<file path="config.mk">
export PLATFORM = asap7
export DESIGN_NAME = branch_resolver_flat
export DESIGN_NICKNAME = d
export VERILOG_FILES = /design/src/rtl/branch_resolver_if.sv /design/src/rtl/branch_resolver.sv /design/src/flat_wrapper.sv
export SDC_FILE = /design/constraint.sdc
export NUM_CORES = 1
export LEC_CHECK = 0
export BUFFER_PORTS_ARGS = -buffer_cell BUFx2_ASAP7_75t_R
export CORE_MARGIN = 2
export CORE_UTILIZATION = 55
export CORNER = BC
export CTS_CLUSTER_SIZE = 25
export DETAILED_ROUTE_END_ITERATION = 6
export MAX_ROUTING_LAYER = M5
export PLACE_DENSITY = 0.84
export SLEW_MARGIN = 20
export SYNTH_ARGS = -nofsm -noshare
export SYNTH_HDL_FRONTEND = slang
export SYNTH_SLANG_ARGS = --single-unit
</file>
<file path="constraint.sdc">
# times in ps, capacitances in fF
create_clock -name clk -period 430 [get_ports clk]
set_input_delay 43 -clock clk [delete_from_list [all_inputs] [get_ports clk]]
set_output_delay 43 -clock clk [all_outputs]
set_load 0.5 [all_outputs]
</file>
<file path="src/rtl/branch_resolver_if.sv">
`default_nettype none
// ============================================================================
//  Module      : branch_resolver_if
//  Description : Fetch/decode/predictor-update signal bundle for branch_resolver.
//  Revision    : 1.0 - initial release
// ============================================================================
interface branch_resolver_if;
    logic        pushf;
    logic [31:0] pcf;
    logic        predtakenf;
    logic [31:0] predtargetf;
    logic        resolved;
    logic        actualtaken;
    logic [31:0] actualtarget;
    logic        upd_ready;

    logic        redirect;
    logic [31:0] redirectpc;
    logic        upd_valid;
    logic [31:0] upd_pc;
    logic        upd_taken;
    logic [31:0] upd_target;
    logic        full;
    logic        empty;
    logic        stallres;
    logic        orphan;
    logic [15:0] brcount;
    logic [15:0] mispcount;

    modport master (
        output pushf, pcf, predtakenf, predtargetf,
        output resolved, actualtaken, actualtarget, upd_ready,
        input  redirect, redirectpc, upd_valid, upd_pc, upd_taken, upd_target,
        input  full, empty, stallres, orphan, brcount, mispcount
    );

    modport slave (
        input  pushf, pcf, predtakenf, predtargetf,
        input  resolved, actualtaken, actualtarget, upd_ready,
        output redirect, redirectpc, upd_valid, upd_pc, upd_taken, upd_target,
        output full, empty, stallres, orphan, brcount, mispcount
    );
endinterface
`default_nettype wire

</file>
<file path="src/rtl/branch_resolver.sv">
`default_nettype none
// ============================================================================
//  Module      : branch_resolver
//  Description : Tracks in-flight predicted branches, detects mispredicts at
//                decode, issues fetch redirects and queues predictor updates.
//  Revision    : 1.0 - initial release
// ============================================================================
module branch_resolver (
    input  wire                clk,
    input  wire                reset,
    branch_resolver_if.slave   br
);
    localparam logic [2:0]  c_FIFO_FULL = 3'd4;
    localparam logic [1:0]  c_UQ_FULL   = 2'd2;
    localparam logic [15:0] c_CNT_MAX   = 16'hFFFF;

    // In-flight prediction FIFO
    logic [31:0] r_fifo_pc  [0:3];
    logic [31:0] r_fifo_tgt [0:3];
    logic [3:0]  r_fifo_pt;
    logic [1:0]  r_rptr;
    logic [1:0]  r_wptr;
    logic [2:0]  r_count;

    // Predictor update queue
    logic [31:0] r_uq_pc  [0:1];
    logic [31:0] r_uq_tgt [0:1];
    logic [1:0]  r_uq_taken;
    logic        r_uq_rptr;
    logic        r_uq_wptr;
    logic [1:0]  r_uq_count;

    logic        r_redirect;
    logic [31:0] r_redirectpc;
    logic        r_orphan;
    logic [15:0] r_brcount;
    logic [15:0] r_mispcount;

    logic        w_empty;
    logic        w_full;
    logic        w_pop;
    logic        w_push;
    logic        w_misp;
    logic [31:0] w_head_pc;
    logic [31:0] w_head_tgt;
    logic        w_head_pt;
    logic        w_uq_full;
    logic        w_deq;
    logic        w_enq;

    assign w_empty    = (r_count == 3'd0);
    assign w_full     = (r_count == c_FIFO_FULL);
    assign w_head_pc  = r_fifo_pc[r_rptr];
    assign w_head_tgt = r_fifo_tgt[r_rptr];
    assign w_head_pt  = r_fifo_pt[r_rptr];

    assign w_pop  = br.resolved && !w_empty;
    assign w_misp = w_pop &&
                    ((w_head_pt != br.actualtaken) ||
                     (w_head_pt && br.actualtaken && (w_head_tgt != br.actualtarget)));
    // A full FIFO can still accept when the head leaves cleanly; a flush discards the push.
    assign w_push = br.pushf && !w_misp && (!w_full || w_pop);

    assign w_uq_full = (r_uq_count == c_UQ_FULL);
    assign w_deq     = (r_uq_count != 2'd0) && br.upd_ready;
    assign w_enq     = w_pop && (!w_uq_full || w_deq);

    always_ff @(posedge clk) begin
        if (w_push) begin
            r_fifo_pc[r_wptr]  <= br.pcf;
            r_fifo_tgt[r_wptr] <= br.predtargetf;
            r_fifo_pt[r_wptr]  <= br.predtakenf;
        end
        if (w_enq) begin
            r_uq_pc[r_uq_wptr]    <= w_head_pc;
            r_uq_tgt[r_uq_wptr]   <= br.actualtarget;
            r_uq_taken[r_uq_wptr] <= br.actualtaken;
        end
    end

    always_ff @(posedge clk) begin
        if (reset) begin
            r_rptr       <= 2'd0;
            r_wptr       <= 2'd0;
            r_count      <= 3'd0;
            r_uq_rptr    <= 1'b0;
            r_uq_wptr    <= 1'b0;
            r_uq_count   <= 2'd0;
            r_redirect   <= 1'b0;
            r_redirectpc <= 32'd0;
            r_orphan     <= 1'b0;
            r_brcount    <= 16'd0;
            r_mispcount  <= 16'd0;
        end else begin
            if (w_misp) begin
                r_rptr  <= r_wptr;
                r_count <= 3'd0;
            end else begin
                r_rptr  <= r_rptr + {1'b0, w_pop};
                r_wptr  <= r_wptr + {1'b0, w_push};
                r_count <= r_count + {2'b00, w_push} - {2'b00, w_pop};
            end

            r_uq_rptr  <= r_uq_rptr ^ w_deq;
            r_uq_wptr  <= r_uq_wptr ^ w_enq;
            r_uq_count <= r_uq_count + {1'b0, w_enq} - {1'b0, w_deq};

            r_redirect <= w_misp;
            if (w_misp) begin
                r_redirectpc <= br.actualtaken ? br.actualtarget : (w_head_pc + 32'd4);
            end

            if (br.resolved && w_empty) begin
                r_orphan <= 1'b1;
            end
            if (w_pop && (r_brcount != c_CNT_MAX)) begin
                r_brcount <= r_brcount + 16'd1;
            end
            if (w_misp && (r_mispcount != c_CNT_MAX)) begin
                r_mispcount <= r_mispcount + 16'd1;
            end
        end
    end

    assign br.redirect   = r_redirect;
    assign br.redirectpc = r_redirectpc;
    assign br.upd_valid  = (r_uq_count != 2'd0);
    assign br.upd_pc     = r_uq_pc[r_uq_rptr];
    assign br.upd_taken  = r_uq_taken[r_uq_rptr];
    assign br.upd_target = r_uq_tgt[r_uq_rptr];
    assign br.full       = w_full;
    assign br.empty      = w_empty;
    assign br.stallres   = w_uq_full;
    assign br.orphan     = r_orphan;
    assign br.brcount    = r_brcount;
    assign br.mispcount  = r_mispcount;
endmodule
`default_nettype wire
</file>
<file path="src/flat_wrapper.sv">
// flat-port wrapper written by rule: the top's interface ports become plain ports
module branch_resolver_flat 
  (clk, reset, br_pushf, br_pcf, br_predtakenf, br_predtargetf, br_resolved, br_actualtaken, br_actualtarget, br_upd_ready, br_redirect, br_redirectpc, br_upd_valid, br_upd_pc, br_upd_taken, br_upd_target, br_full, br_empty, br_stallres, br_orphan, br_brcount, br_mispcount);
  branch_resolver_if br_i ();
  input  wire clk;
  input  wire reset;
  input wire logic [$bits(br_i.pushf)-1:0] br_pushf;
  input wire logic [$bits(br_i.pcf)-1:0] br_pcf;
  input wire logic [$bits(br_i.predtakenf)-1:0] br_predtakenf;
  input wire logic [$bits(br_i.predtargetf)-1:0] br_predtargetf;
  input wire logic [$bits(br_i.resolved)-1:0] br_resolved;
  input wire logic [$bits(br_i.actualtaken)-1:0] br_actualtaken;
  input wire logic [$bits(br_i.actualtarget)-1:0] br_actualtarget;
  input wire logic [$bits(br_i.upd_ready)-1:0] br_upd_ready;
  output wire logic [$bits(br_i.redirect)-1:0] br_redirect;
  output wire logic [$bits(br_i.redirectpc)-1:0] br_redirectpc;
  output wire logic [$bits(br_i.upd_valid)-1:0] br_upd_valid;
  output wire logic [$bits(br_i.upd_pc)-1:0] br_upd_pc;
  output wire logic [$bits(br_i.upd_taken)-1:0] br_upd_taken;
  output wire logic [$bits(br_i.upd_target)-1:0] br_upd_target;
  output wire logic [$bits(br_i.full)-1:0] br_full;
  output wire logic [$bits(br_i.empty)-1:0] br_empty;
  output wire logic [$bits(br_i.stallres)-1:0] br_stallres;
  output wire logic [$bits(br_i.orphan)-1:0] br_orphan;
  output wire logic [$bits(br_i.brcount)-1:0] br_brcount;
  output wire logic [$bits(br_i.mispcount)-1:0] br_mispcount;
  assign br_i.pushf = br_pushf;
  assign br_i.pcf = br_pcf;
  assign br_i.predtakenf = br_predtakenf;
  assign br_i.predtargetf = br_predtargetf;
  assign br_i.resolved = br_resolved;
  assign br_i.actualtaken = br_actualtaken;
  assign br_i.actualtarget = br_actualtarget;
  assign br_i.upd_ready = br_upd_ready;
  assign br_redirect = br_i.redirect;
  assign br_redirectpc = br_i.redirectpc;
  assign br_upd_valid = br_i.upd_valid;
  assign br_upd_pc = br_i.upd_pc;
  assign br_upd_taken = br_i.upd_taken;
  assign br_upd_target = br_i.upd_target;
  assign br_full = br_i.full;
  assign br_empty = br_i.empty;
  assign br_stallres = br_i.stallres;
  assign br_orphan = br_i.orphan;
  assign br_brcount = br_i.brcount;
  assign br_mispcount = br_i.mispcount;
  branch_resolver u_core (.clk(clk), .reset(reset), .br(br_i));
endmodule
</file>
# Word-level counts from Yosys, hierarchy flattened
# Memories as Yosys holds them, arrays and structs flattened. A register that Yosys moved wholly into a read port is not among the register bits.
# Cells that the tools add are included.
# classes
reduce_logical,23
eq_ne,6
add_sub_neg,9
muxes,20
n_bitwise,2
order_cmp,6
# ops
cell,n
$add 16x1->16 const B,2
$add 32x3->32 const B,1
$mux 32,1
$ne 16x16->1 const B,2
$ne 32x32->1,1
$logic_and 1x1->1,13
$mux 1,11
$add 2x1->2,3
$lt 2x3->1 const B,2
$mux 2,3
$bwmux 4,1
$logic_not 1->1,4
$lt 1x2->1 const B,2
$add 3x1->3,1
$eq 3x3->1 const B,1
$logic_not 3->1,1
$logic_or 1x1->1,3
$sub 3x1->3,1
$bmux 1 s2,1
$bwmux 2,1
$demux 1 s2,1
$eq 2x2->1 const B,1
$ge 2x1->1 const B,1
$reduce_bool 2->1,1
6 further kinds,7
# totals
output_inout_bits,135
ram_bits,384
regBits,83
memories,4
# memory_table
name,depth,word_bits,read_ports,rd_ports_with_merged_regs,write_ports,line_no,rtl
u_core.r_fifo_pc,4,32,1,1,1,branch_resolver.sv:18,logic [31:0] r_fifo_pc [0:3];
u_core.r_fifo_tgt,4,32,1,1,1,branch_resolver.sv:19,logic [31:0] r_fifo_tgt [0:3];
u_core.r_uq_pc,2,32,1,1,1,branch_resolver.sv:26,logic [31:0] r_uq_pc [0:1];
u_core.r_uq_tgt,2,32,1,1,1,branch_resolver.sv:27,logic [31:0] r_uq_tgt [0:1];

# Longest topological paths before layout
# Gate-level depths: netlist of the first run.
# depth
depth_word,11
depth_mapped,19

# Worst setup path before layout of the first run
# Ideal clock, no wire load.
# synth_path
path_type,reg2reg
from,register u_core.r_rptr[0]
to,register u_core.r_count[2]
path_stages_with_launch,19
slack_ps,31.0
arrival_time_ps,383.7
t_required_ps,414.7
setup_time_ps,15.3
path_cell_list,DFFHQNx1 > BUFx12f > BUFx12f > BUFx3 > OA211x2 > AOI21x1 > AND5x1 > AND4x1 > AND4x1 > BUFx3 > AO21x1 > BUFx6f > BUFx4f > BUFx6f > AND3x1 > FAx1 > XNOR2x2 > XNOR2x2 > AND3x1
# synth_via
elab_chain_len,11
word_cells_on_any_way,13
# synth_rtl
item,line_no,rtl
start: declaration,branch_resolver.sv:21,logic [1:0] r_rptr;
start signal: assignment,branch_resolver.sv:96,r_rptr <= r_wptr;
start signal: assignment,branch_resolver.sv:99,"r_rptr <= r_rptr + {1'b0, w_pop};"
$bmux 1 s2 (*),branch_resolver.sv:55,assign w_head_pt = r_fifo_pt[r_rptr];
$mux 1 (not written as such) (*),branch_resolver.sv:55,
$logic_and 1x1->1 (2 in series),branch_resolver.sv:60,(w_head_pt && br.actualtaken && (w_head_tgt != br.actualtarget)));
$logic_or 1x1->1 (*),branch_resolver.sv:59,((w_head_pt != br.actualtaken) ||
$logic_and 1x1->1 (*),branch_resolver.sv:58,assign w_misp = w_pop &&
$logic_not 1->1,branch_resolver.sv:62,assign w_push = br.pushf && !w_misp && (!w_full || w_pop);
$logic_and 1x1->1 (2 in series),branch_resolver.sv:62,
$add 3x1->3,branch_resolver.sv:101,"r_count <= r_count + {2'b00, w_push} - {2'b00, w_pop};"
$sub 3x1->3,branch_resolver.sv:101,
end signal: assignment,branch_resolver.sv:101,
end: declaration,branch_resolver.sv:23,logic [2:0] r_count;
# Mark *: on every way between the ends. The rest lies on a longest branch, timed or not. The select of a mux whose other input is x is not followed.
# A chain may end at the register's enable or synchronous reset.

# Worst setup path after layout of the first run
# layout_path
from,register u_core.r_rptr[0]
to,register u_core.r_redirectpc[30] (netlist: u_core.br.redirectpc[30])
# layout_via
elab_chain_len,6
word_cells_on_any_way,7
# layout_rtl
item,line_no,rtl
$bmux 1 s2 (*),branch_resolver.sv:55,
$mux 1 (not written as such) (*),branch_resolver.sv:55,
$logic_and 1x1->1 (2 in series),branch_resolver.sv:60,
$logic_or 1x1->1 (*),branch_resolver.sv:59,
$logic_and 1x1->1 (*),branch_resolver.sv:58,
end signal: assignment,branch_resolver.sv:110,r_redirectpc <= br.actualtaken ? br.actualtarget : (w_head_pc + 32'd4);
end: declaration,branch_resolver.sv:34,logic [31:0] r_redirectpc;
# Marks and branches as above.

==> results of run 1 <==
==> kinds of logic (layout without fill, tap and decap cells) <==
logic type	count (synthesis)	after routing	synth area share, %
and+or+nand+nor	869	869	23.79
xor gates and xnor gates	35	35	1.716
buffers and inverters	426	760	8.333
adders and majority gates	1	1	0.06238
AOI/OAI and AO/OA	796	796	24.49
DFF	467	467	41.62
==> power by group <==
part	switching (uW)	internal [uW]	leakage [uW]
clock network	578	669	0.0103
registers	497	3000	0.0730
logic	1780	2000	0.148
total	2850	5660	0.232
==> metal layers <==
metal  GRT usage (%)  up-vias  share of wire, %
M4             2.778      241                13
M3             22.47     1655                46
M2             26.59    12899                36
M5             3.184        0               4.9
M1                 -     9178                 -
M6                 -        0                 0
M7                 -        -                 0
==> worst max-delay path: cells and delay by family, from the launching register on <==
family	cells	cell delay, ps
DFF	1	73
and+or+nand+nor	3	113
AOI/OAI and AO/OA	4	78
buffers and inverters	2	79
xor gates and xnor gates	1	26
==> placed cells by master (no fill, tap or decap), types with 4 or more instances in the layout <==
cell type / n
XNOR2x2: 30
NAND2x1: 220
OR2x2: 59
AOI22x1: 7
BUFx24: 4
NOR2x1: 244
XOR2x2: 5
OAI21x1: 58
BUFx4f: 5
INVx1: 243
AO21x1: 421
BUFx6f: 20
OA21x2: 156
BUFx16f: 22
AO32x1: 4
BUFx2: 420
BUFx3: 34
OA22x2: 5
DFFHQNx1: 464
AND5x1: 10
AND2x2: 170
AND3x1: 55
OR4x1: 8
AOI211x1: 13
OR3x1: 72
OA211x2: 94
NAND3x1: 7
AND4x1: 12
AOI21x1: 19
==> Yosys cell counts, types with 3 or more instances <==
master,number
BUFx12f,6
XOR2x2,5
INVx1,243
NAND3x1,7
OA211x2,94
NOR2x1,244
NAND2x1,221
AOI21x1,19
XNOR2x2,30
AND2x2,170
AO32x1,4
OA21x2,156
AOI22x1,7
OAI21x1,58
OR4x1,8
BUFx3,30
DFFHQNx1,467
OR3x1,72
BUFx4f,6
AO221x1,3
NOR3x1,3
AOI211x1,13
OR2x2,59
OA22x2,5
AND3x1,55
AND5x1,10
AO21x1,423
OA222x2,3
AND4x1,12
OR5x1,3
BUFx6f,20
BUFx2,119
==> what timing repair did <==
| item | CTS | global route |
|---|---|---|
| setup endpoints to repair | 0 | 0 |
| hold buffers | 178 | 2 |
| endpoints found under the hold margin | 313 | 2 |
==> through the flow <==
| stage | hold slack, ps | cell area, um^2 | total power [uW] | setup slack [ps] | instances |
|---|---|---|---|---|---|
| 2_1_floorplan | 34.01 | 327.2 | 6675 | 31.00 | 2594 |
| 3_3_place_gp | 34.85 | 339.7 | 7196 | 42.03 | 2883 |
| 3_5_place_dp | 35.37 | 339.7 | 7252 | 39.06 | 2883 |
| 4_1_cts | 0.04097 | 363.2 | 8494 | 35.72 | 3104 |
| 5_1_grt | 0.3440 | 363.4 | 8740 | 8.630 | 3106 |
| 6_report | 2.699 | 363.4 | 8513 | 19.66 | 3106 |
==> how the worst max path moves through the flow <==
| stage | slack (ps) | to | cells past startpoint |
|---|---|---|---|
| after floorplan | 31 | u_core.r_count[2]$_SDFF_PP0_ | 18 |
| after global placement | 42 | u_core.br.redirectpc[31]$_SDFFE_PP0P_ | 10 |
| after detailed placement | 39 | u_core.br.redirectpc[19]$_SDFFE_PP0P_ | 12 |
| after CTS | 36 | u_core.br.redirectpc[17]$_SDFFE_PP0P_ | 12 |
| after global routing | 9 | u_core.br.redirectpc[30]$_SDFFE_PP0P_ | 10 |
| final | 20 | u_core.br.redirectpc[30]$_SDFFE_PP0P_ | 10 |
==> final cells by class <==
type / count / area (um^2) / area share [%]
repair buffers: 472 / 36.73 / 10.11
well taps: 178 / 5.190 / 1.428
clock inverters: 5 / 0.4228 / 0.1164
clock buffers: 38 / 10.16 / 2.797
multi-input cells: 1701 / 163.9 / 45.09
inverters: 245 / 10.77 / 2.965
flip-flops and latches: 467 / 136.3 / 37.50
==> registers in the layout (all words and copies together), names as in the netlist <==
name and cells:
u_core.r_rptr 2, u_core.r_uq_tgt 64, u_core.r_uq_count 2, u_core.r_wptr 2, u_core.br.redirect 1, u_core.r_fifo_tgt 128
u_core.br.mispcount 16, u_core.br.brcount 16, u_core.br.redirectpc 32, u_core.r_fifo_pt 4, u_core.r_uq_rptr 1, u_core.r_count 3
u_core.r_uq_taken 2, u_core.r_fifo_pc 128, u_core.br.orphan 1, u_core.r_uq_wptr 1, u_core.r_uq_pc 64
==> impl_metrics.env, run 1 <==
export IMPL_status="completed"
export IMPL_clock_latency_ps=76
export IMPL_crit_start="u_core.r_rptr[0]$_SDFF_PP0_"
export IMPL_wl_m3_um=3639
export IMPL_grt_pass1_wl_um=11770
export IMPL_yosysTopAreaCellShare_pct=41.62
export IMPL_worst_setup_path_start_kind="flop"
export IMPL_worstPathMaxFanout=35
export IMPL_hpwl_um=5730
export IMPL_max_slew_margin_rel_pct=55.98
export IMPL_clk_path_buf_depth=3
export IMPL_crit_arrival_ps=469
export IMPL_dr_first_iter_drc_count=625
export IMPL_wl_um=7837
export IMPL_drcViolationCount=0
export IMPL_fillers=2796
export IMPL_m4_length_um=1018
export IMPL_cts_buffers=24
export IMPL_syn_area_um2=327.2
export IMPL_routed_via_density=7.718
export IMPL_grt_util_all_layers_pct=14.71
export IMPL_grt_overflow_total=0
export IMPL_drt_m2_wl_um=2798
export IMPL_synthTopCellsByArea="DFFHQNx1, AO21x1, NOR2x1, NAND2x1, OA21x2"
export IMPL_finalHoldViolations=0
export IMPL_ys_async_sr_fraction_pct=0
export IMPL_vias=23973
export IMPL_path_cells="INVx4, BUFx3, OAI21x1, AO21x1, AND4x1, AND4x1, AND4x2, XNOR2x2, OA211x2, AOI211x1"
export IMPL_rows=89
export IMPL_postCtsSetupRepairBufs=0
export IMPL_synth_top_area_cell="DFFHQNx1"
export IMPL_holdPathEnd="u_core.r_uq_tgt[0][15]$_DFFE_PP_"
export IMPL_grt_pass1_vias=21582
export IMPL_yosysSeqAreaShare_pct=41.62
export IMPL_drive_above_1_share_pct=36.07
export IMPL_ys_warn_count=1
export IMPL_fmax_mhz=2437
export IMPL_die_area_um2=806.0
export IMPL_worstSetupEndpointType="flop"
export IMPL_p_leak_uw=0.2317
export IMPL_cts_resized=0
export IMPL_fin_crit_ps=410.3
export IMPL_cts_tree="done"
export IMPL_clock_sinks=467
export IMPL_areaGrowthSynthToFinish_pct=11.06
export IMPL_max_cap_violations=0
export IMPL_die_x_um=28.39
export IMPL_min_path_type="in2reg"
export IMPL_maxSlewViolCount=0
export IMPL_routabilityCongestion=0.6627
export IMPL_holdPathStages=3
export IMPL_slowest_stage="DFFHQNx3"
export IMPL_synthCells=2594
export IMPL_r2r_setup_slack_ps=20
export IMPL_wl_per_cell_um=2.523
export IMPL_path_clk_slew_ps=17
export IMPL_syn_area_per_cell_um2=0.1261
export IMPL_r2r_start="u_core.r_rptr[0]$_SDFF_PP0_"
export IMPL_ys_seq_elements=467
export IMPL_required_ps=489
export IMPL_tns_ps=0
export IMPL_die_height_um=28.39
export IMPL_ys_flop_type="DFFHQNx1"
export IMPL_rsz0062_at_grt="no"
export IMPL_start_util_pct=56.03
export IMPL_utilization_pct=62.23
export IMPL_ir_drop_mv=6.594
export IMPL_setup_viol=0
export IMPL_tightest_slew_ps=140.9
export IMPL_rr_worst_depth=10
export IMPL_max_stage_delay_ps=73
export IMPL_firstDrtPassIters=5
export IMPL_cts_max_level=1
export IMPL_min_period_over_period_pct=95.43
export IMPL_io_buffers=237
export IMPL_grt_max_degree=67
export IMPL_p_per_area_nw_per_um2=23430
export IMPL_min_from="br_actualtarget[15]"
export IMPL_reg2reg_to="u_core.br.redirectpc[30]$_SDFFE_PP0P_"
export IMPL_skew_ps=9.857
export IMPL_ant_nets=0
export IMPL_core_um2=583.9
export IMPL_nets=3015
export IMPL_synthDistinctLibCells=46
export IMPL_cpMostUsedCell="AND4x1"
export IMPL_path_class="reg2reg"
export IMPL_antenna_cells=0
export IMPL_syn_nets=2698
export IMPL_cts_root_buf="BUFx8"
export IMPL_io_pins=238
Power figures use the tool's default switching activity.
==> inputs of run 2 (changes only) <==
==> constraint.sdc (replaced) <==
# times in ps, capacitances in fF
create_clock -name clk -period 390 [get_ports clk]
set_input_delay 39 -clock clk [delete_from_list [all_inputs] [get_ports clk]]
set_output_delay 39 -clock clk [all_outputs]
set_load 0.5 [all_outputs]
==> impl_metrics.env, run 2 (synthesized netlist as in run 1, its figures left out) <==
export IMPL_status="completed"
export IMPL_min_period_over_period_pct=98.69
export IMPL_grt_pass1_wl_um=11990
export IMPL_clock_sinks=467
export IMPL_grt_util_all_layers_pct=14.95
export IMPL_dr_first_iter_drc_count=579
export IMPL_max_slew_margin_rel_pct=56.74
export IMPL_io_buffers=237
export IMPL_path_cells="INVx2, BUFx3, OA211x2, NOR2x1, OA222x2, AND5x1, AND4x1, BUFx3, AO22x2, BUFx24, NOR2x1, AO21x1"
export IMPL_m4_length_um=1039
export IMPL_crit_arrival_ps=452
export IMPL_fillers=2786
export IMPL_layout_commonest_cell="DFFHQNx1"
export IMPL_regArea_um2=136.3
export IMPL_slowest_stage="DFFHQNx2"
export IMPL_drt_m2_wl_um=2748
export IMPL_io_pins=238
export IMPL_die_x_um=28.39
export IMPL_final_cell_mix="DFFHQNx1, BUFx2, AO21x1, NOR2x1, INVx1"
export IMPL_areaGrowthSynthToFinish_pct=13.44
export IMPL_rr_worst_depth=12
export IMPL_hpwl_um=5751
export IMPL_firstDrtPassIters=4
export IMPL_path_class="reg2reg"
export IMPL_rows=89
export IMPL_tightest_slew_ps=138.4
export IMPL_vias=24317
export IMPL_clk_path_buf_depth=3
export IMPL_maxSlewViolCount=0
export IMPL_grt_overflow_total=0
export IMPL_min_path_type="in2reg"
export IMPL_drive_above_1_share_pct=37.52
export IMPL_core_um2=583.9
export IMPL_cts_max_level=1
export IMPL_max_cap_violations=0
export IMPL_die_area_um2=806.0
export IMPL_p_leak_uw=0.2397
export IMPL_dr_max_layer_used="M5"
export IMPL_cts_tree="done"
export IMPL_start_util_pct=56.03
export IMPL_pre_cts_ws_ps=26.72
export IMPL_wl_per_cell_um=2.533
export IMPL_grt_pass1_vias=22069
export IMPL_instances_no_fill=3174
export IMPL_grt_max_degree=67
export IMPL_wl_um=8039
export IMPL_die_height_um=28.39
export IMPL_worstPathMaxFanout=60
export IMPL_antenna_cells=0
export IMPL_routed_via_density=7.661
export IMPL_placedCellCount=2915
export IMPL_ant_nets=0
export IMPL_cts_buffers=24
export IMPL_fin_crit_ps=384.9
export IMPL_worstSetupEndpointType="flop"
export IMPL_nets=3082
export IMPL_cts_root_buf="BUFx8"
export IMPL_path_clk_slew_ps=20
export IMPL_setup_viol=0
export IMPL_finalHoldViolations=0
export IMPL_top_regs="u_core.r_fifo_pc (128), u_core.r_fifo_tgt (128)"
export IMPL_required_ps=457
export IMPL_wl_m3_um=3866
export IMPL_skew_ps=10.48
export IMPL_max_stage_delay_ps=53
export IMPL_multi_input_area_um2=163.9
export IMPL_clock_latency_ps=75
export IMPL_holdPathStages=4
export IMPL_p_per_area_nw_per_um2=25740
export IMPL_routabilityCongestion=0.6574
export IMPL_worst_slack_ps=5.103
export IMPL_ir_drop_mv=7.948
export IMPL_fmax_mhz=2598
export IMPL_worst_setup_path_start_kind="flop"
export IMPL_drcViolationCount=0
[run 2: changes by cell type in the layout (fill, tap and decap cells not counted), sizes merged]
cell / change
CKINVDC: +2
INV: -4
BUF: +70
[run 2: where the power goes]
| group | switching (uW) | internal [uW] |
|---|---|---|
| Clock | 643 | 759 |
| Sequential | 530 | 3300 |
| Combinational | 2020 | 2300 |
| Total | 3190 | 6360 |
[run 2: final timing paths]
path                                                         start                            endpoint  slack [ps]
worst max register to register         u_core.r_rptr[1]$_SDFF_PP0_   u_core.r_fifo_pc[0][13]$_DFFE_PP_           5
worst min-delay path                                    br_pcf[21]   u_core.r_fifo_pc[3][21]$_DFFE_PP_           2
worst max-delay path                   u_core.r_rptr[1]$_SDFF_PP0_   u_core.r_fifo_pc[0][13]$_DFFE_PP_           5
worst min register to register  u_core.r_fifo_tgt[3][14]$_DFFE_PP_  u_core.r_fifo_tgt[3][14]$_DFFE_PP_          36
[run 2: area by class of cell]
type | instances | share of cell area (%)
multi-input combinational | 1701 | 44.14
sequential | 467 | 36.71
timing repair buffer | 539 | 11.82
inverter | 245 | 2.966
clock buffer | 41 | 2.840
tap | 178 | 1.398
clock inverter | 3 | 0.1335
[run 2: repair_timing]
item	in CTS	in global routing
hold buffers	207	2
endpoints found under the setup margin	0	4
gates resized for setup	0	13
setup buffers	0	3
hold endpoints to repair	330	3
[run 2: worst max-delay path: cells and delay by family, from the launching register on]
kind                   cells  cell delay [ps]
AO/OA/AOI/OAI              4              106
buffers and inverters      4               98
flip-flops                 1               53
AND/OR/NAND/NOR            4               82
[run 2: per-layer routing]
layer / vias to the layer above / GRT usage (%)
M1: 9313 / -
M2: 13065 / 25.82
M3: 1708 / 23.67
M4: 231 / 3.095
M5: 0 / 3.203
M6: 0 / -
M7: - / -
[run 2: through the flow]
stage | total power [uW] | utilization [%] | instance area [um^2] | hold slack, ps | TNS, ps
final | 9554 | 63.57 | 371.2 | 1.916 | 0
after global routing | 9799 | 63.57 | 371.2 | 0.05761 | -2.747
after CTS | 9478 | 63.29 | 369.6 | 0.01302 | 0
after detailed placement | 8075 | 58.82 | 343.5 | 35.65 | 0
after global placement | 8006 | 58.82 | 343.5 | 35.20 | 0
after floorplan | 7365 | - | 327.4 | 34.01 | 0
